## config.mk

```make
export PLATFORM = asap7
export DESIGN_NAME = fifo_pipe
export DESIGN_NICKNAME = d
export VERILOG_FILES = /design/src/rtl/fifo_pipe_pkg.sv /design/src/rtl/fifo_pipe_core.sv /design/src/rtl/fifo_pipe.sv
export SDC_FILE = /design/constraint.sdc
export NUM_CORES = 1
export LEC_CHECK = 0
export ABC_AREA = 1
export BUFFER_PORTS_ARGS = -buffer_cell BUFx4_ASAP7_75t_R
export CORE_ASPECT_RATIO = 1.1
export CORE_UTILIZATION = 65
export CORNER = BC
export CTS_CLUSTER_SIZE = 16
export DETAILED_ROUTE_END_ITERATION = 8
export GPL_TIMING_DRIVEN = 0
export PLACE_DENSITY = 0.87
export SYNTH_ARGS = -nofsm -noshare
export SYNTH_HDL_FRONTEND = slang
export SYNTH_SLANG_ARGS = --single-unit
```

## constraint.sdc

```tcl
# times in ps, capacitances in fF
create_clock -name clk_i -period 865 [get_ports clk_i]
set_clock_uncertainty 15 [all_clocks]
set_input_delay 173 -clock clk_i [delete_from_list [all_inputs] [get_ports clk_i]]
set_output_delay 173 -clock clk_i [all_outputs]
set_load 5 [all_outputs]
```

## src/rtl/fifo_pipe_pkg.sv

```systemverilog
// Shared types and helpers for the pipelined FIFO: usedw width and the flag bundle
// that travels through the output register stages alongside q.
package fifo_pipe_pkg;

    // The widest usedw the flag bundle can carry; AWIDTH up to 16 fits.
    localparam int USEDW_MAX = 17;

    function automatic int usedw_width(input int awidth);
        return awidth + 1;
    endfunction

    typedef struct packed {
        logic [USEDW_MAX-1:0] usedw;
        logic                 full;
        logic                 empty;
        logic                 almost_full;
        logic                 almost_empty;
        logic                 overflow;
        logic                 underflow;
    } flags_t;

    localparam flags_t FLAGS_RESET = '{
        usedw:        '0,
        full:         1'b0,
        empty:        1'b1,
        almost_full:  1'b0,
        almost_empty: 1'b1,
        overflow:     1'b0,
        underflow:    1'b0
    };

endpackage

```

## src/rtl/fifo_pipe_core.sv

```systemverilog
// FIFO storage, pointers, occupancy and sticky error flags. Every output is a register
// or decoded from one, so the core adds exactly one cycle between request and status.
module fifo_pipe_core
    import fifo_pipe_pkg::*;
#(
    parameter int DWIDTH             = 16,
    parameter int AWIDTH             = 4,
    parameter int SHOWAHEAD          = 1,
    parameter int ALMOST_FULL_VALUE  = 14,
    parameter int ALMOST_EMPTY_VALUE = 2
) (
    input  logic              clk,
    input  logic              rst_n,
    input  logic [DWIDTH-1:0] data,
    input  logic              wrreq,
    input  logic              rdreq,
    input  logic              clr_err,
    output logic [DWIDTH-1:0] q,
    output logic [AWIDTH:0]   usedw,
    output logic              full,
    output logic              empty,
    output logic              almost_full,
    output logic              almost_empty,
    output logic              overflow,
    output logic              underflow
);

    localparam int             UW      = usedw_width(AWIDTH);
    localparam int             DEPTH   = 2 ** AWIDTH;
    localparam logic [UW-1:0]  DEPTH_W = UW'(DEPTH);
    localparam logic [UW-1:0]  AF_W    = UW'(ALMOST_FULL_VALUE);
    localparam logic [UW-1:0]  AE_W    = UW'(ALMOST_EMPTY_VALUE);

    logic [DWIDTH-1:0] mem [DEPTH];
    logic [AWIDTH-1:0] wr_ptr_reg;
    logic [AWIDTH-1:0] rd_ptr_reg;
    logic [AWIDTH-1:0] rd_ptr_next;
    logic [UW-1:0]     usedw_reg;
    logic [UW-1:0]     usedw_next;
    logic [DWIDTH-1:0] q_reg;
    logic              overflow_reg;
    logic              underflow_reg;
    logic              full_now;
    logic              empty_now;
    logic              wr_acc;
    logic              rd_acc;

    assign full_now    = (usedw_reg == DEPTH_W);
    assign empty_now   = (usedw_reg == '0);
    assign wr_acc      = wrreq && !full_now;
    assign rd_acc      = rdreq && !empty_now;
    assign rd_ptr_next = rd_acc ? rd_ptr_reg + 1'b1 : rd_ptr_reg;

    always_comb begin
        usedw_next = usedw_reg;
        if (wr_acc && !rd_acc) begin
            usedw_next = usedw_reg + 1'b1;
        end else if (rd_acc && !wr_acc) begin
            usedw_next = usedw_reg - 1'b1;
        end
    end

    always_ff @(posedge clk) begin
        if (wr_acc) begin
            mem[wr_ptr_reg] <= data;
        end
    end

    always_ff @(posedge clk or negedge rst_n) begin
        if (!rst_n) begin
            wr_ptr_reg    <= '0;
            rd_ptr_reg    <= '0;
            usedw_reg     <= '0;
            overflow_reg  <= 1'b0;
            underflow_reg <= 1'b0;
        end else begin
            if (wr_acc) begin
                wr_ptr_reg <= wr_ptr_reg + 1'b1;
            end
            rd_ptr_reg <= rd_ptr_next;
            usedw_reg  <= usedw_next;
            // A new error on the same edge as a clear keeps the flag set.
            if (wrreq && full_now) begin
                overflow_reg <= 1'b1;
            end else if (clr_err) begin
                overflow_reg <= 1'b0;
            end
            if (rdreq && empty_now) begin
                underflow_reg <= 1'b1;
            end else if (clr_err) begin
                underflow_reg <= 1'b0;
            end
        end
    end

    generate
        if (SHOWAHEAD != 0) begin : g_showahead
            // Register the next head word; when that slot is being written on this
            // very edge the RAM still holds stale data, so take the write data instead.
            always_ff @(posedge clk or negedge rst_n) begin
                if (!rst_n) begin
                    q_reg <= '0;
                end else if (usedw_next != '0) begin
                    q_reg <= (wr_acc && (rd_ptr_next == wr_ptr_reg)) ? data : mem[rd_ptr_next];
                end
            end
        end else begin : g_normal
            always_ff @(posedge clk or negedge rst_n) begin
                if (!rst_n) begin
                    q_reg <= '0;
                end else if (rd_acc) begin
                    q_reg <= mem[rd_ptr_reg];
                end
            end
        end
    endgenerate

    assign q            = q_reg;
    assign usedw        = usedw_reg;
    assign full         = full_now;
    assign empty        = empty_now;
    assign almost_full  = (usedw_reg >= AF_W);
    assign almost_empty = (usedw_reg < AE_W);
    assign overflow     = overflow_reg;
    assign underflow    = underflow_reg;

endmodule

```

## src/rtl/fifo_pipe.sv

```systemverilog
// Synchronous FIFO with IN_REGS request stages ahead of the core and OUT_REGS stages
// behind it; all outputs travel together so they always describe the same core cycle.
module fifo_pipe
    import fifo_pipe_pkg::*;
#(
    parameter int DWIDTH             = 16,
    parameter int AWIDTH             = 4,
    parameter int SHOWAHEAD          = 1,
    parameter int ALMOST_FULL_VALUE  = 14,
    parameter int ALMOST_EMPTY_VALUE = 2,
    parameter int IN_REGS            = 1,
    parameter int OUT_REGS           = 1
) (
    input  logic              clk_i,
    input  logic              arst_n_i,
    input  logic [DWIDTH-1:0] data_i,
    input  logic              wrreq_i,
    input  logic              rdreq_i,
    input  logic              clr_err_i,
    output logic [DWIDTH-1:0] q_o,
    output logic [AWIDTH:0]   usedw_o,
    output logic              full_o,
    output logic              empty_o,
    output logic              almost_full_o,
    output logic              almost_empty_o,
    output logic              overflow_o,
    output logic              underflow_o
);

    localparam int UW = usedw_width(AWIDTH);

    if (ALMOST_FULL_VALUE < 1 || ALMOST_FULL_VALUE > (1 << AWIDTH)) begin : g_chk_af
        $error("fifo_pipe: ALMOST_FULL_VALUE %0d outside 1..%0d", ALMOST_FULL_VALUE, 1 << AWIDTH);
    end
    if (ALMOST_EMPTY_VALUE < 1 || ALMOST_EMPTY_VALUE > (1 << AWIDTH)) begin : g_chk_ae
        $error("fifo_pipe: ALMOST_EMPTY_VALUE %0d outside 1..%0d", ALMOST_EMPTY_VALUE, 1 << AWIDTH);
    end
    if (IN_REGS < 0 || IN_REGS > 4 || OUT_REGS < 0 || OUT_REGS > 4) begin : g_chk_regs
        $error("fifo_pipe: IN_REGS=%0d OUT_REGS=%0d, each must be 0..4", IN_REGS, OUT_REGS);
    end
    if (UW > USEDW_MAX) begin : g_chk_aw
        $error("fifo_pipe: AWIDTH %0d too wide for the flag bundle", AWIDTH);
    end

    logic [DWIDTH-1:0] core_data;
    logic              core_wrreq;
    logic              core_rdreq;
    logic [DWIDTH-1:0] core_q;
    logic [AWIDTH:0]   core_usedw;
    logic              core_full;
    logic              core_empty;
    logic              core_almost_full;
    logic              core_almost_empty;
    logic              core_overflow;
    logic              core_underflow;
    flags_t            core_flags;
    logic [DWIDTH-1:0] out_q;
    flags_t            out_flags;

    genvar gi;

    // Request pipe: each stage reads the previous one, stage 0 reads the ports.
    for (gi = 0; gi < IN_REGS; gi++) begin : g_in
        logic [DWIDTH-1:0] data_prev;
        logic              wr_prev;
        logic              rd_prev;
        logic [DWIDTH-1:0] data_reg;
        logic              wr_reg;
        logic              rd_reg;
        if (gi == 0) begin : g_src
            assign data_prev = data_i;
            assign wr_prev   = wrreq_i;
            assign rd_prev   = rdreq_i;
        end else begin : g_src
            assign data_prev = g_in[gi-1].data_reg;
            assign wr_prev   = g_in[gi-1].wr_reg;
            assign rd_prev   = g_in[gi-1].rd_reg;
        end
        always_ff @(posedge clk_i or negedge arst_n_i) begin
            if (!arst_n_i) begin
                data_reg <= '0;
                wr_reg   <= 1'b0;
                rd_reg   <= 1'b0;
            end else begin
                data_reg <= data_prev;
                wr_reg   <= wr_prev;
                rd_reg   <= rd_prev;
            end
        end
    end

    if (IN_REGS == 0) begin : g_in_tap
        assign core_data  = data_i;
        assign core_wrreq = wrreq_i;
        assign core_rdreq = rdreq_i;
    end else begin : g_in_tap
        assign core_data  = g_in[IN_REGS-1].data_reg;
        assign core_wrreq = g_in[IN_REGS-1].wr_reg;
        assign core_rdreq = g_in[IN_REGS-1].rd_reg;
    end

    fifo_pipe_core #(
        .DWIDTH             (DWIDTH),
        .AWIDTH             (AWIDTH),
        .SHOWAHEAD          (SHOWAHEAD),
        .ALMOST_FULL_VALUE  (ALMOST_FULL_VALUE),
        .ALMOST_EMPTY_VALUE (ALMOST_EMPTY_VALUE)
    ) u_core (
        .clk          (clk_i),
        .rst_n        (arst_n_i),
        .data         (core_data),
        .wrreq        (core_wrreq),
        .rdreq        (core_rdreq),
        .clr_err      (clr_err_i),
        .q            (core_q),
        .usedw        (core_usedw),
        .full         (core_full),
        .empty        (core_empty),
        .almost_full  (core_almost_full),
        .almost_empty (core_almost_empty),
        .overflow     (core_overflow),
        .underflow    (core_underflow)
    );

    assign core_flags = '{
        usedw:        USEDW_MAX'(core_usedw),
        full:         core_full,
        empty:        core_empty,
        almost_full:  core_almost_full,
        almost_empty: core_almost_empty,
        overflow:     core_overflow,
        underflow:    core_underflow
    };

    for (gi = 0; gi < OUT_REGS; gi++) begin : g_out
        logic [DWIDTH-1:0] q_prev;
        flags_t            flags_prev;
        logic [DWIDTH-1:0] q_reg;
        flags_t            flags_reg;
        if (gi == 0) begin : g_src
            assign q_prev     = core_q;
            assign flags_prev = core_flags;
        end else begin : g_src
            assign q_prev     = g_out[gi-1].q_reg;
            assign flags_prev = g_out[gi-1].flags_reg;
        end
        always_ff @(posedge clk_i or negedge arst_n_i) begin
            if (!arst_n_i) begin
                q_reg     <= '0;
                flags_reg <= FLAGS_RESET;
            end else begin
                q_reg     <= q_prev;
                flags_reg <= flags_prev;
            end
        end
    end

    if (OUT_REGS == 0) begin : g_out_tap
        assign out_q     = core_q;
        assign out_flags = core_flags;
    end else begin : g_out_tap
        assign out_q     = g_out[OUT_REGS-1].q_reg;
        assign out_flags = g_out[OUT_REGS-1].flags_reg;
    end

    assign q_o            = out_q;
    assign usedw_o        = UW'(out_flags.usedw);
    assign full_o         = out_flags.full;
    assign empty_o        = out_flags.empty;
    assign almost_full_o  = out_flags.almost_full;
    assign almost_empty_o = out_flags.almost_empty;
    assign overflow_o     = out_flags.overflow;
    assign underflow_o    = out_flags.underflow;

endmodule

```

## asap7_excerpts/config.mk

```make
# From asap7/config.mk (excerpt)
# The design's config.mk overrides what is set with ?=.
export DONT_USE_CELLS          = *x1p*_ASAP7* *xp*_ASAP7*
export DONT_USE_CELLS          += SDF* ICG*
export IO_PLACER_H             ?= M4
export IO_PLACER_V             ?= M5
export MIN_ROUTING_LAYER       ?= M2
export MIN_CLK_ROUTING_LAYER   ?= M4
export MAX_ROUTING_LAYER       ?= M7
```

## asap7_excerpts/tech.lef

```lef
# From asap7/lef/asap7_tech_1x_201209.lef (excerpt)
LAYER M1
  TYPE ROUTING ;
  DIRECTION VERTICAL ;
  PITCH 0.036 ;
  WIDTH 0.018 ;
END M1
LAYER M2
  TYPE ROUTING ;
  DIRECTION HORIZONTAL ;
  WIDTH 0.018 ;
  PITCH 0.045 0.036 ;
END M2
LAYER M3
  TYPE ROUTING ;
  DIRECTION VERTICAL ;
  PITCH 0.036 ;
  WIDTH 0.018 ;
END M3
LAYER M4
  TYPE ROUTING ;
  DIRECTION HORIZONTAL ;
  PITCH 0.048 ;
  WIDTH 0.024 ;
END M4
LAYER M5
  TYPE ROUTING ;
  DIRECTION VERTICAL ;
  PITCH 0.048 ;
  WIDTH 0.024 ;
END M5
LAYER M6
  TYPE ROUTING ;
  DIRECTION HORIZONTAL ;
  PITCH 0.064 ;
  WIDTH 0.032 ;
END M6
LAYER M7
  TYPE ROUTING ;
  DIRECTION VERTICAL ;
  PITCH 0.064 ;
  WIDTH 0.032 ;
  TYPE ROUTING ;
  DIRECTION VERTICAL ;
END M7
# From asap7/lef/asap7sc7p5t_28_R_1x_220121a.lef (excerpt)
SITE asap7sc7p5t
  CLASS CORE ;
  SIZE 0.054 BY 0.270 ;
END asap7sc7p5t
```

## asap7_excerpts/setRC.tcl

```tcl
# From asap7/setRC.tcl (excerpt)
# kohm/um and fF/um, for estimates until the routed wires are extracted.
set_layer_rc -layer M2 -resistance 4.62311E-02 -capacitance 1.84542E-01
set_layer_rc -layer M3 -resistance 3.63251E-02 -capacitance 1.53955E-01
set_layer_rc -layer M4 -resistance 2.03083E-02 -capacitance 1.89434E-01
set_layer_rc -layer M5 -resistance 1.93005E-02 -capacitance 1.71593E-01
set_layer_rc -layer M6 -resistance 1.18619E-02 -capacitance 1.76146E-01
set_layer_rc -layer M7 -resistance 1.25311E-02 -capacitance 1.47030E-01
set_wire_rc -signal -resistance 3.23151E-02 -capacitance 1.73323E-01
set_wire_rc -clock -resistance 5.13971E-02 -capacitance 1.44549E-01
```

## asap7_excerpts/cells.lib

```liberty
/* Excerpt of the cell library that the flow read, with its values unchanged. It holds, for a
   selection of cell families, the type with the most total area after synthesis (run 1). Some cells
   of the worst setup path after synthesis (run 1) are included. Some of that path's arcs have their
   delay table, with only the index points near the path's slews and loads. Where several tables fit
   an arc's edges, the slowest sets its delay; tables that set no delay on this path are left out.
   The other tables are samples, cut to their first index points. Units and nominal conditions, the
   same in each file, are given once. Everything else is left out. */
/* asap7/lib/NLDM/asap7sc7p5t_AO_RVT_FF_nldm_211120.lib.gz */
library (asap7sc7p5t_AO_RVT_FF_nldm_211120) {
  delay_model : table_lookup;
  capacitive_load_unit (1,ff);
  leakage_power_unit : "1pW";
  time_unit : "1ps";
  voltage_unit : "1V";
  input_threshold_pct_fall : 50;
  input_threshold_pct_rise : 50;
  nom_temperature : 0;
  nom_voltage : 0.77;
  output_threshold_pct_fall : 50;
  output_threshold_pct_rise : 50;
  slew_lower_threshold_pct_fall : 10;
  slew_lower_threshold_pct_rise : 10;
  slew_upper_threshold_pct_fall : 90;
  slew_upper_threshold_pct_rise : 90;
  operating_conditions (PVT_0P77V_0C) {
    process : 1;
    temperature : 0;
    voltage : 0.77;
  }
  cell (AOI21x1_ASAP7_75t_R) {
    area : 0.11664;
    leakage_power () {
      value : 80.7926;
    }
    pin (Y) {
      direction : output;
      function : "(!A1 * !B) + (!A2 * !B)";
    }
    pin (A1) {
      direction : input;
      capacitance : 1.23979;
      rise_capacitance : 1.22328;
      fall_capacitance : 1.23979;
    }
    pin (A2) {
      direction : input;
      capacitance : 1.08977;
      rise_capacitance : 1.08884;
      fall_capacitance : 1.08977;
    }
    pin (B) {
      direction : input;
      capacitance : 1.24162;
      rise_capacitance : 1.24162;
      fall_capacitance : 1.23913;
    }
  }
}
/* asap7/lib/NLDM/asap7sc7p5t_INVBUF_RVT_FF_nldm_220122.lib.gz */
library (asap7sc7p5t_INVBUF_RVT_FF_nldm_211120) {
  lu_table_template (delay_template_7x7_x1) {
    variable_1 : input_net_transition;
    variable_2 : total_output_net_capacitance;
  }
  cell (BUFx12f_ASAP7_75t_R) {
    area : 0.26244;
    pin (Y) {
      direction : output;
      function : "A";
      timing () {
        related_pin : "A";
        timing_sense : positive_unate;
        timing_type : combinational;
        cell_rise (delay_template_7x7_x1) {
          index_1 ("10, 20");
          index_2 ("11.52, 23.04, 46.08");
          values ( \
            "15.1454, 18.3575, 24.2125", \
            "17.655, 20.8807, 26.7487" \
          );
        }
      }
    }
    pin (A) {
      direction : input;
      capacitance : 2.60175;
      rise_capacitance : 2.60175;
      fall_capacitance : 2.59691;
    }
  }
}
/* asap7/lib/NLDM/asap7sc7p5t_OA_RVT_FF_nldm_211120.lib.gz */
library (asap7sc7p5t_OA_RVT_FF_nldm_211120) {
  lu_table_template (delay_template_7x7_x1) {
    variable_1 : input_net_transition;
    variable_2 : total_output_net_capacitance;
  }
  cell (OA21x2_ASAP7_75t_R) {
    area : 0.10206;
    leakage_power () {
      value : 118.393;
    }
    pin (Y) {
      direction : output;
      function : "(A1 * B) + (A2 * B)";
    }
    pin (A1) {
      direction : input;
      capacitance : 0.618357;
      rise_capacitance : 0.61012;
      fall_capacitance : 0.618357;
    }
    pin (A2) {
      direction : input;
      capacitance : 0.64849;
      rise_capacitance : 0.64849;
      fall_capacitance : 0.648421;
    }
    pin (B) {
      direction : input;
      capacitance : 0.636321;
      rise_capacitance : 0.636321;
      fall_capacitance : 0.629252;
    }
  }
  cell (OAI21x1_ASAP7_75t_R) {
    area : 0.11664;
    pin (Y) {
      direction : output;
      function : "(!A1 * !A2) + (!B)";
      timing () {
        related_pin : "B";
        timing_sense : negative_unate;
        timing_type : combinational;
        when : "(!A1 * A2)";
        cell_fall (delay_template_7x7_x1) {
          index_1 ("20, 40, 80");
          index_2 ("0.72, 1.44, 2.88");
          values ( \
            "9.66994, 11.7389, 15.2334", \
            "12.1052, 14.8063, 19.3571", \
            "15.1958, 18.5703, 24.6103" \
          );
        }
      }
    }
    pin (A1) {
      direction : input;
      capacitance : 1.23921;
      rise_capacitance : 1.23921;
      fall_capacitance : 1.22492;
    }
    pin (A2) {
      direction : input;
      capacitance : 1.07892;
      rise_capacitance : 1.07761;
      fall_capacitance : 1.07892;
    }
    pin (B) {
      direction : input;
      capacitance : 1.37889;
      rise_capacitance : 1.37827;
      fall_capacitance : 1.37889;
    }
  }
}
/* asap7/lib/NLDM/asap7sc7p5t_SIMPLE_RVT_FF_nldm_211120.lib.gz */
library (asap7sc7p5t_SIMPLE_RVT_FF_nldm_250407) {
  lu_table_template (delay_template_7x7) {
    variable_1 : input_net_transition;
    variable_2 : total_output_net_capacitance;
  }
  power_lut_template (power_template_7x7) {
    variable_1 : input_transition_time;
    variable_2 : total_output_net_capacitance;
  }
  cell (NAND2x1_ASAP7_75t_R) {
    area : 0.08748;
    cell_leakage_power : 73.0228;
    leakage_power () {
      value : 73.0228;
    }
    pin (Y) {
      direction : output;
      function : "(!A) + (!B)";
      timing () {
        related_pin : "B";
        timing_sense : negative_unate;
        timing_type : combinational;
        cell_rise (delay_template_7x7) {
          index_1 ("20, 40");
          index_2 ("0.72, 1.44");
          values ( \
            "10.0462, 12.84", \
            "13.3297, 16.99" \
          );
        }
      }
      internal_power () {
        related_pin : "B";
        rise_power (power_template_7x7) {
          index_1 ("5, 10, 20");
          index_2 ("0.72, 1.44, 2.88");
          values ( \
            "0.258992, 0.283162, 0.305277", \
            "0.236216, 0.257186, 0.281577", \
            "0.228164, 0.240709, 0.257539" \
          );
        }
      }
    }
    pin (A) {
      direction : input;
      capacitance : 1.07898;
      rise_capacitance : 1.07898;
      fall_capacitance : 1.04531;
    }
    pin (B) {
      direction : input;
      capacitance : 1.08055;
      rise_capacitance : 1.07894;
      fall_capacitance : 1.08055;
    }
  }
  cell (OR2x2_ASAP7_75t_R) {
    area : 0.08748;
    pin (Y) {
      direction : output;
      function : "(A) + (B)";
      timing () {
        related_pin : "B";
        timing_sense : positive_unate;
        timing_type : combinational;
        cell_fall (delay_template_7x7) {
          index_1 ("10, 20, 40");
          index_2 ("1.44, 2.88, 5.76");
          values ( \
            "17.7157, 20.1673, 24.2669", \
            "20.7449, 23.1828, 27.2918", \
            "25.3558, 27.8826, 32.067" \
          );
        }
      }
    }
    pin (A) {
      direction : input;
      capacitance : 0.574119;
      rise_capacitance : 0.561511;
      fall_capacitance : 0.574119;
    }
    pin (B) {
      direction : input;
      capacitance : 0.572042;
      rise_capacitance : 0.572042;
      fall_capacitance : 0.571471;
    }
  }
}
/* asap7/lib/NLDM/asap7sc7p5t_SEQ_RVT_FF_nldm_220123.lib */
library (asap7sc7p5t_SEQ_RVT_FF_nldm_220123) {
  power_lut_template (passive_power_template_7x1) {
    variable_1 : input_transition_time;
  }
  cell (DFFHQNx1_ASAP7_75t_R) {
    area : 0.2916;
    leakage_power () {
      value : 150.698;
    }
    pin (QN) {
      direction : output;
      function : "IQN";
    }
    pin (CLK) {
      direction : input;
      capacitance : 0.52201;
      rise_capacitance : 0.517449;
      fall_capacitance : 0.52201;
      internal_power () {
        when : "(!D * !QN)";
        fall_power (passive_power_template_7x1) {
          index_1 ("5, 10");
          values ( \
            "0.729938, 0.724046" \
          );
        }
      }
    }
    pin (D) {
      direction : input;
      capacitance : 0.62135;
      rise_capacitance : 0.62135;
      fall_capacitance : 0.619256;
    }
    ff (IQN,IQNN) {
      clocked_on : "CLK";
      next_state : "!D";
    }
  }
}
```

== Cells and area after synthesis (run 1), for the excerpt's cell types ==
{| class="wikitable"
|+ Cells by type
! library cell !! count !! area of all instances (um^2)
|-
| DFFHQNx1 || 256 || 74.650
|-
| NAND2x1 || 316 || 27.644
|-
| AOI21x1 || 165 || 19.246
|-
| OA21x2 || 168 || 17.146
|-
| OAI21x1 || 133 || 15.513
|-
| BUFx12f || 1 || 0.262
|-
| OR2x2 || 1 || 0.087
|-
| types not in the excerpt (23) || 794 || 85.905
|-
| total || 1,834 || 240.453
|}

== Slew, load and delay along the worst setup path after synthesis (run 1) ==
Ideal clock, no wire load.

* Kind: reg2reg
* Clock arrival at the launching flip-flop: 0.0 ps

{| class="wikitable"
|+ Arc by arc
! library cell !! pins !! edges !! input slew (ps) !! fanout !! load (fF) !! cell delay (ps) !! output arrival (ps)
|-
| DFFASRHQNx1 || CLK->QN || rise->fall || 0.0 || 5 || 6.08 || 55.7 || 55.7
|-
| NAND2x2 || A->Y || fall->rise || 41.9 || 6 || 7.20 || 27.5 || 83.2
|-
| NOR2x2 || B->Y || rise->fall || 33.4 || 4 || 2.72 || 13.3 || 96.5
|-
| AOI21x1 || A2->Y || fall->rise || 15.0 || 8 || 8.00 || 28.6 || 125.1
|-
| NOR2x2 || B->Y || rise->fall || 51.9 || 5 || 6.09 || 22.4 || 147.5
|-
| NAND2x1 || B->Y || fall->rise || 30.2 || 1 || 1.38 || 14.7 || 162.2
|-
| OAI21x1 || B->Y || rise->fall || 21.4 || 2 || 1.65 || 12.5 || 174.7
|-
| OR2x2 || B->Y || fall->fall || 16.5 || 2 || 1.64 || 20.0 || 194.7
|-
| AOI21x1 || A2->Y || fall->rise || 8.9 || 1 || 2.22 || 12.4 || 207.1
|-
| NAND2x2 || B->Y || rise->fall || 18.8 || 8 || 13.47 || 21.8 || 228.9
|-
| INVx6 || A->Y || fall->rise || 34.6 || 7 || 9.08 || 14.5 || 243.3
|-
| BUFx12f || A->Y || rise->rise || 17.7 || 10 || 22.18 || 20.1 || 263.4
|-
| NAND2x2 || B->Y || rise->fall || 16.8 || 1 || 1.38 || 7.1 || 270.5
|-
| OAI21x1 || B->Y || fall->rise || 8.8 || 1 || 0.62 || 5.3 || 275.8
|}

* Data arrival time: 275.8 ps
* Data required time: 834.9 ps
* Setup slack: 559.1 ps

==> impl_metrics.yaml, run 1 <==
die:
  fp.dieW_um: 20.3
  die-height_um: 22.2
  dieArea_um2: 451
  initial_core_util: 0.657
  ios: 48
  core_um2: 366
  num_rows: 74
pwr:
  power_frac_seq: 0.339
  switching_share: 0.413
  p_int_mw: 2.05
  power_switching_mw: 1.44
  combPwrFrac: 0.528
  ir_worst_vdd_mv: 4.03
  leakagePower_nw: 146
  total_power_mw: 3.48
  clkPwrFrac: 0.132
  power_density_mw_per_mm2: 13300
yosys:
  ys.flop_type: "DFFHQNx1"
  synth_xor_xnor_area_share: 0.00867
  async_reset_ff_frac: 0.229
  yosysTopAreaCell: "DFFHQNx1"
  yosysTopAreaCellShare: 0.310
  synth_commonest_cells: "NAND2x1 (316), DFFHQNx1 (256), AO21x1 (180)"
  synth-adder-area-share: 0
  yosysWarnings: 1
  syn_area_per_cell_um2: 0.131
  seq_area_frac_synth: 0.430
  yosysMostFrequentCell: "NAND2x1"
  synth-compound-area-share: 0.283
  synthTopCellsByArea: "DFFHQNx1 (31%), DFFASRHQNx1 (12%), NAND2x1 (11%)"
  synth_comb_area_leader: "compound AO/OA/AOI/OAI gates"
  synth_simple_gate_area_share: 0.198
  synth_cell_type_count: 30
  synth.ff_latch_count: 332
  netlist_area_um2: 240
  synthCells: 1834
clocking:
  postCtsSetupBuffers: 0
  clock_sinks: 332
  cts-htree-levels: 2
  insertion_delay_ps: 73
  holdBufCountCts: 0
  cts.path.max_buffers: 3
  postCtsResizedCells: 0
  cts_tree: "done"
  clk_pin_slew_ps: 12
  cts-root-buf: "BUFx4"
  numCtsBuffers: 38
worst_setup_path:
  worstPathRequired_ps: 909
  path_cells: "NAND2x2, INVx1, AOI21x1, NAND2x1, NAND2x2, BUFx2, NAND2x1, AOI21x1, NOR3x1, OAI21x1, NOR2x1, OAI21x1"
  arrival_ps: 405
  cp-start-kind: "flip-flop"
  cp-startpoint: "u_core.usedw[0]$_DFF_PN0_"
  rr_worst_depth: 12
  worstReg2RegStart: "u_core.usedw[0]$_DFF_PN0_"
  cp_max_fo: 10
  crit_buf_inv: 2
  rrSetupSlack_ps: 504
  crit_type: "reg -> reg"
  cp_slowest_cell: "DFFASRHQNx1"
  crit_family: "simple AND/OR/NAND/NOR gates"
  worst_path_largest_cell_delay_ps: 60
  cp-end-kind: "flip-flop"
  rr_endpoint: "u_core.q[3]$_DFFE_PN0P_"
final_layout:
  multiInputGateArea_um2: 118
  nFillCells: 1840
  area_growth_pct: 9.00
  final_nets: 2017
  regMostFlops: "u_core.mem"
  diodes: 0
  fin_util: 0.717
  ff_latch_area_um2: 103
  largest_reg_flops: 256
  drive_above_1_share: 0.235
detailed_routing:
  vias_per_cell: 7.65
  routedWlPerCell_um: 2.46
  first_pass_iters: 4
  remaining_drc_errors: 0
  ant_nets: 0
  vias: 16601
  drt_wl_total_um: 5350
  dr.first_iter.drc_count: 313
timing:
  setup-violations-final: 0
  tns_ps: 0
  worst_slew_pin_slew_ps: 298
  rsz0062_at_grt: "no"
  min_period_over_period: 0.417
  slew_viol_final: 0
  relSlewSlack: 0.0690
  min_period_ps: 361
  hold_viol: 0
  fmax_mhz: 2770
global_route:
  grt_first_pass_wirelength_um: 8120
  grt_use_total: 0.145
  grt_pass1_vias: 14897
  grt_max_degree: 77
  gr-total-overflow: 0
status:
  status: "finished, final reports clean"
worst_hold_path:
  hold_end: "underflow_o$_DFF_PN0_"
  whs_path_depth: 1
  hp-start: "u_core.underflow$_DFFE_PN0P_"
  hold_class: "reg -> reg"
flow_run:
  maxCapViolations: 0
place:
  port_buffers: 47
  place_hpwl_um: 3950
  gp_congestion: 0.655
-- stage by stage --
| stage | hold WS, ps | setup slack [ps] | area [um2] | cells |
|---|---|---|---|---|
| global placement | 17.7 | 517 | 253 | 2104 |
| floorplan | 16.9 | 559 | 244 | 1909 |
| finish | 18.4 | 504 | 262 | 2171 |
| CTS | 18.4 | 511 | 262 | 2171 |
| global route | 19.2 | 497 | 262 | 2171 |
| detailed placement | 17.9 | 511 | 253 | 2104 |
-- worst max path at each step --
| stage | endpoint | slack (ps) | depth (start not counted) |
|---|---|---|---|
| 2_1_floorplan | u_core.q[10]$_DFFE_PN0P_ | 559 | 13 |
| 3_3_place_gp | u_core.q[3]$_DFFE_PN0P_ | 517 | 12 |
| 3_5_place_dp | u_core.q[4]$_DFFE_PN0P_ | 511 | 12 |
| 4_1_cts | u_core.q[5]$_DFFE_PN0P_ | 511 | 12 |
| 5_1_grt | u_core.q[2]$_DFFE_PN0P_ | 497 | 11 |
| 6_report | u_core.q[3]$_DFFE_PN0P_ | 504 | 12 |
-- routing by layer --
metal,GRT usage,vias to the layer above,routed length [um]
M1,-,6158,-
M2,0.335,9135,1840
M3,0.303,1165,2650
M4,0.0347,141,685
M5,0.0344,2,172
M6,0,0,0
M7,0,-,0
-- cells in the final DEF (no fill, tap or decap), drive strengths merged --
master,Yosys,layout
NAND3,2,2
OAI21,133,133
AO32,2,2
OR2,1,1
AND2,7,7
NOR2,122,122
DFFHQN,256,256
BUF,149,262
AOI21,165,165
AND4,1,1
AOI22,1,1
INV,175,176
XOR2,12,12
NOR3,16,16
XNOR2,1,1
TIEHI,1,76
AO21,180,180
NAND2,332,332
DFFASRHQN,76,76
OA21,168,168
AND3,34,34
-- kinds of logic after synthesis --
group                  count (synthesis)
XOR/XNOR                              13
flip-flops                           332
other                                  1
buffers and inverters                324
AO/OA/AOI/OAI                        649
AND/OR/NAND/NOR                      515
-- power groups by stage --
stage	Clock [mW]	Combinational, mW	Sequential, mW
after CTS	0.460	1.83	1.18
after global placement	0	1.80	1.19
after global routing	0.479	1.90	1.19
after floorplan	0	1.59	1.18
final	0.461	1.84	1.18
after detailed placement	0	1.82	1.20
-- area by class of cell --
cell class | instances | area share
Buffer | 149 | 0.0437
Clock buffer | 66 | 0.0351
Clock inverter | 1 | 0.000167
Inverter | 175 | 0.0297
Multi-Input combinational cell | 1177 | 0.449
Sequential cell | 332 | 0.395
Tap cell | 148 | 0.0165
Tie cell | 76 | 0.0127
Timing Repair Buffer | 47 | 0.0183
Note: power is estimated with default switching activity, not from simulation.
==> run 2: changes to the inputs <==
- CORE_UTILIZATION: 65 -> 57
- PLACE_DENSITY: 0.87 -> 0.81
- clock period: 865 -> 310 ps (I/O delays scaled with it)
==> run 2 against run 1 <==
Compared with the run above:
- non-clock buffer count is 92 higher
- flip-flop and latch count stayed put
- routed wire length is 3.3% higher
- power grew to 2.9 times the previous value
- sequential power grew to 2.8 times the previous value
- clock-buffer cell count is 30 lower
- global-route usage is 1.5 points lower
- setup slack worse by 500 ps
- via count is 0.36% higher
- utilization is 6.2 points lower
- worst hold slack worse by 17 ps
- register-to-register slack worse by 500 ps
- largest cell class unchanged
==> impl_metrics.yaml, run 2 (synthesis results as in run 1) <==
place:
  port_buffers: 47
  detailedPlace.worstSlack_ps: -41.8
  place_hpwl_um: 4000
  placed_area_um2: 253
  gp_congestion: 0.660
pwr:
  power_density_mw_per_mm2: 37000
  total_power_mw: 10.1
  ir_worst_vdd_mv: 11.5
  leakagePower_nw: 158
worst_setup_path:
  crit_type: "reg -> reg"
  crit_buf_inv: 3
  rr_endpoint: "u_core.q[5]$_DFFE_PN0P_"
  crit_end: "u_core.q[5]$_DFFE_PN0P_"
  cp-startpoint: "u_core.usedw[3]$_DFF_PN0_"
  worst_path_largest_cell_delay_ps: 43
  crit_family: "simple AND/OR/NAND/NOR gates"
  cp_common_cell: "NAND2x2"
  rr_worst_depth: 14
  rrSetupSlack_ps: 3
  worstPathRequired_ps: 351
  cp-end-kind: "flip-flop"
  cp_max_fo: 8
  crit_cells: 14
  cp-start-kind: "flip-flop"
  path_cells: "BUFx6f, NAND2x2, NOR2x1, AOI21x1, BUFx6f, NAND2x2, NAND2x2, NAND2x1, AOI21x1, NAND3x2, BUFx3, OAI21x1, NOR2x1, OAI21x1"
  cp_slowest_cell: "DFFASRHQNx1"
  worstReg2RegStart: "u_core.usedw[3]$_DFF_PN0_"
  arrival_ps: 348
final_layout:
  largest_reg_flops: 256
  regMostFlops: "u_core.mem"
  final_nets: 2096
  multiInputGateArea_um2: 118
  drive_above_1_share: 0.263
  nFillCells: 2117
  final_cell_mix: "NAND2x1 (308), DFFHQNx1 (256), AO21x1 (180)"
  area_growth_pct: 13.5
  final_area_um2: 273
  mostFrequentLayoutCell: "NAND2x1"
  diodes: 0
  ff_latch_area_um2: 103
flow_run:
  maxCapViolations: 0
global_route:
  grt_pass1_vias: 14821
  grt_use_total: 0.129
  grt_max_degree: 77
  grt-busiest-layer: "M2"
  m4_usage: 0.0286
  use_m2: 0.308
  use_m3: 0.271
  gr-total-overflow: 0
  grt_first_pass_wirelength_um: 8230
timing:
  worst_slew_pin_slew_ps: 186
  min_period_ps: 307
  relSlewSlack: 0.419
  rsz0062_at_grt: "yes"
  min_period_over_period: 0.990
  hold_viol: 0
  fin_ws_ps: 3.03
  slew_viol_final: 0
  setup-violations-final: 0
  fmax_mhz: 3260
clocking:
  cts-root-buf: "BUFx8"
  insertion_delay_ps: 73
  cts_tree: "done"
  clk_pin_slew_ps: 15
  clock_sinks: 332
  numCtsBuffers: 24
  cts-htree-levels: 1
  cts.path.max_buffers: 3
die:
  fp.dieW_um: 21.6
  core_um2: 417
  num_rows: 79
  initial_core_util: 0.577
  dieArea_um2: 508
  ios: 48
  die-height_um: 23.5
detailed_routing:
  vias_per_cell: 7.42
  routedWlPerCell_um: 2.46
  vias: 16661
  drt_wl_total_um: 5530
  ant_nets: 0
  dr.first_iter.drc_count: 271
  remaining_drc_errors: 0
  first_pass_iters: 4
status:
  status: "finished, final reports clean"
worst_hold_path:
  hold_class: "in -> reg"
==> run 2: cell count changes in the layout (fill, tap and decap cells not counted), sizes merged <==
cell   previous run  this run
NAND2           332       333
BUF             262       324
==> run 2: worst register-to-register path, stage delays in order, from the launching register on <==
cell	delay, ps
DFFASRHQNx1	43
BUFx6f	18
NAND2x2	14
NOR2x1	12
AOI21x1	19
BUFx6f	19
NAND2x2	14
NAND2x2	29
NAND2x1	13
AOI21x1	16
NAND3x2	15
BUFx3	26
OAI21x1	11
NOR2x1	14
OAI21x1	11
==> run 2: metrics by stage <==
stage	std cells	hold slack [ps]	util	setup TNS, ps
4_1_cts	2211	0.0630	0.641	-1.37
6_report	2244	1.40	0.655	0
3_5_place_dp	2114	18.1	0.607	-916
3_3_place_gp	2114	17.7	0.607	-825
5_1_grt	2244	0.0664	0.655	-59.4
2_1_floorplan	1909	16.9	-	0
==> run 2: timing repair <==
action | CTS | global route
hold endpoints to repair | 37 | 5
setup buffers | 12 | 21
cloned | 0 | 7
endpoints found under the setup margin | 41 | 92
resized for setup | 47 | 77
pin swaps | 7 | 27
hold buffers | 48 | 5
==> run 2: layout make-up <==
type,count,share of cell area
multi-input combinational,1178,0.434
sequential,332,0.379
buffer,149,0.0524
timing repair buffer,139,0.0458
clock buffer,36,0.0307
inverter,175,0.0287
tap,158,0.0169
tie,76,0.0122
clock inverter,1,0.000267
==> run 2: routing by layer <==
layer	vias up	part of all wire	wire, um
M1	6300	-	-
M2	9162	0.35	1940
M3	1090	0.50	2760
M4	105	0.13	691
M5	2	0.023	128
M6	2	0	0
M7	-	0	0
==> run 2: power breakdown <==
part | internal, mW | switching (mW)
registers | 2.87 | 0.420
logic | 2.37 | 3.12
clock network | 0.740 | 0.590
==> run 2: how the worst min path moves through the flow <==
stage                                  from                      end  slack, ps  depth (start not counted)
6_report                         data_i[13]  core_data[13]$_DFF_PN0_          1                          3
5_1_grt                           data_i[7]   core_data[7]$_DFF_PN0_       0.07                          3
4_1_cts                          data_i[10]  core_data[10]$_DFF_PN0_       0.06                          3
3_3_place_gp   u_core.underflow$_DFFE_PN0P_    underflow_o$_DFF_PN0_         18                          1
3_5_place_dp   u_core.underflow$_DFFE_PN0P_    underflow_o$_DFF_PN0_         18                          1
2_1_floorplan   u_core.overflow$_DFFE_PN0P_     overflow_o$_DFF_PN0_         17                          1
==> run 3: changes to the inputs <==
- CORE_UTILIZATION: 57 -> 58
- CTS_BUF_LIST: default -> BUFx4_ASAP7_75t_R BUFx8_ASAP7_75t_R
- PLACE_DENSITY: 0.81 -> 0.82
==> run 3 against run 2 <==
Compared with the run above:
- largest power group unchanged
- critical path type unchanged
- critical endpoint is now u_core.q[10]$_DFFE_PN0P_
- combinational power shrank 2%
- power shrank 0.26%
- sequential share of layout area grew 0.065 points
- cell count grew 1.1%
- worst hold slack gained 3.3 ps
- first-iteration DRC count grew 1.8%
==> impl_metrics.yaml, run 3 (synthesis results as in run 1) <==
detailed_routing:
  remaining_drc_errors: 0
  first_pass_iters: 4
  routedWlPerCell_um: 2.45
  wl_m2_um: 1990
  drt_wl_total_um: 5570
  vias: 16809
  routed-wl-m4_um: 660
  dr.first_iter.drc_count: 276
  wl_m3_um: 2790
  ant_nets: 0
  vias_per_cell: 7.41
clocking:
  cts-htree-levels: 2
  clk_pin_slew_ps: 12
  cts.path.max_buffers: 3
  cts-root-buf: "BUFx4"
  clock_sinks: 332
  insertion_delay_ps: 74
  cts_tree: "done"
  numCtsBuffers: 39
timing:
  worst_slew_pin_slew_ps: 296
  relSlewSlack: 0.0752
  setup-violations-final: 0
  slew_viol_final: 0
  hold_viol: 0
  min_period_ps: 307
  min_period_over_period: 0.989
  fmax_mhz: 3260
  tns_ps: 0
flow_run:
  maxCapViolations: 0
worst_setup_path:
  cp_max_fo: 10
  worstReg2RegStart: "u_core.usedw[1]$_DFF_PN0_"
  crit_type: "reg -> reg"
  arrival_ps: 349
  cp-start-kind: "flip-flop"
  cp-end-kind: "flip-flop"
  worstPathRequired_ps: 353
  cp-startpoint: "u_core.usedw[1]$_DFF_PN0_"
  rr_worst_depth: 14
place:
  port_buffers: 47
  gp_congestion: 0.639
  placedCellCount: 2112
  place_hpwl_um: 4000
die:
  initial_core_util: 0.589
  ios: 48
  num_rows: 78
  core_um2: 408
  dieArea_um2: 500
  die-height_um: 23.4
  fp.dieW_um: 21.4
final_layout:
  ff_latch_area_um2: 103
  mostFrequentLayoutCell: "NAND2x1"
  regMostFlops: "u_core.mem"
  fin_util: 0.667
  multiInputGateArea_um2: 118
  diodes: 0
  final_nets: 2104
  area_growth_pct: 13.3
  nFillCells: 2099
  largest_reg_flops: 256
  final_cells: 2268
  final_cell_mix: "NAND2x1 (309), DFFHQNx1 (256), AO21x1 (180)"
  drive_above_1_share: 0.271
worst_hold_path:
  hold_class: "in -> async"
global_route:
  grt_use_total: 0.134
  grt_pass1_vias: 14920
  gr-total-overflow: 0
  grt_max_degree: 77
  grt_first_pass_wirelength_um: 8290
pwr:
  leakagePower_nw: 155
  ir_worst_vdd_mv: 9.63
  power_density_mw_per_mm2: 37000
status:
  status: "finished, final reports clean"
run 3: cell count changes in the layout (fill, tap and decap cells not counted), moves of 2 or more:
| cell | change |
|---|---|
| BUFx8 | +43 |
| BUFx16f | -22 |
| BUFx4 | +19 |
| BUFx12f | -6 |
| BUFx6f | -6 |
| BUFx3 | -5 |
| INVx3 | +2 |
| NAND2x2 | -2 |
run 3: area by class of cell:
| type | instances | share of cell area |
|---|---|---|
| buffer | 149 | 0.0481 |
| clock inverter | 5 | 0.00123 |
| tap | 156 | 0.0167 |
| tie | 76 | 0.0122 |
| timing repair buffer | 133 | 0.0428 |
| multi-input combinational | 1177 | 0.434 |
| clock buffer | 65 | 0.0367 |
| inverter | 175 | 0.0286 |
| sequential | 332 | 0.380 |
run 3: timing repair:
action / CTS / global route
endpoints found under the setup margin: 33 / 30
hold buffers: 56 / 0
hold endpoints to repair: 28 / 0
pin swaps: 5 / 9
setup buffers: 8 / 20
resized for setup: 19 / 60
cloned: 0 / 2
run 3: final timing paths:
| kind | endpoint | slack [ps] |
|---|---|---|
| max in group asynchronous | almost_empty_o$_DFF_PN1_ | 187 |
| min | u_core.wr_ptr_reg[0]$_DFFE_PN0P_ | 5 |
| max | u_core.q[10]$_DFFE_PN0P_ | 3 |
| min in group clk_i | u_core.underflow$_DFFE_PN0P_ | 9 |
| min reg2reg | q_o[4]$_DFF_PN0_ | 19 |
| max reg2reg | u_core.q[10]$_DFFE_PN0P_ | 3 |
run 3: routing by layer:
metal | GRT usage | up-vias
M1 | - | 6333
M2 | 0.317 | 9254
M3 | 0.281 | 1096
M4 | 0.0296 | 124
M5 | 0.0230 | 2
M6 | 0 | 0
M7 | 0 | -
run 3: stage by stage:
stage | power [mW] | hold slack, ps | worst slack, ps | instance area (um2)
after global placement | 8.37 | 17.9 | -38.6 | 253
after detailed placement | 8.42 | 18.4 | -43.2 | 253
after CTS | 9.87 | 5.45 | 0.235 | 269
final | 10.1 | 4.70 | 3.47 | 272
after floorplan | 7.72 | 16.9 | 4.08 | 244
after global routing | 10.3 | 6.04 | -1.49 | 272
run 3: worst max-delay path: stages, from the launching register on:
cell	delay, ps
DFFASRHQNx1	49
NAND2x2	15
BUFx6f	17
OAI21x1	10
BUFx6f	18
NAND2x1	14
BUFx3	25
BUFx2	33
AOI21x1	13
OAI21x1	9
NAND2x1	11
OAI21x1	12
OAI21x1	18
NOR2x1	13
OAI21x1	10
run 3: power breakdown:
group / internal, mW / switching (mW) / total [mW]
logic: 2.30 / 3.09 / 5.38
clock network: 0.816 / 0.582 / 1.40
registers: 2.87 / 0.425 / 3.29
total: 5.98 / 4.10 / 10.1
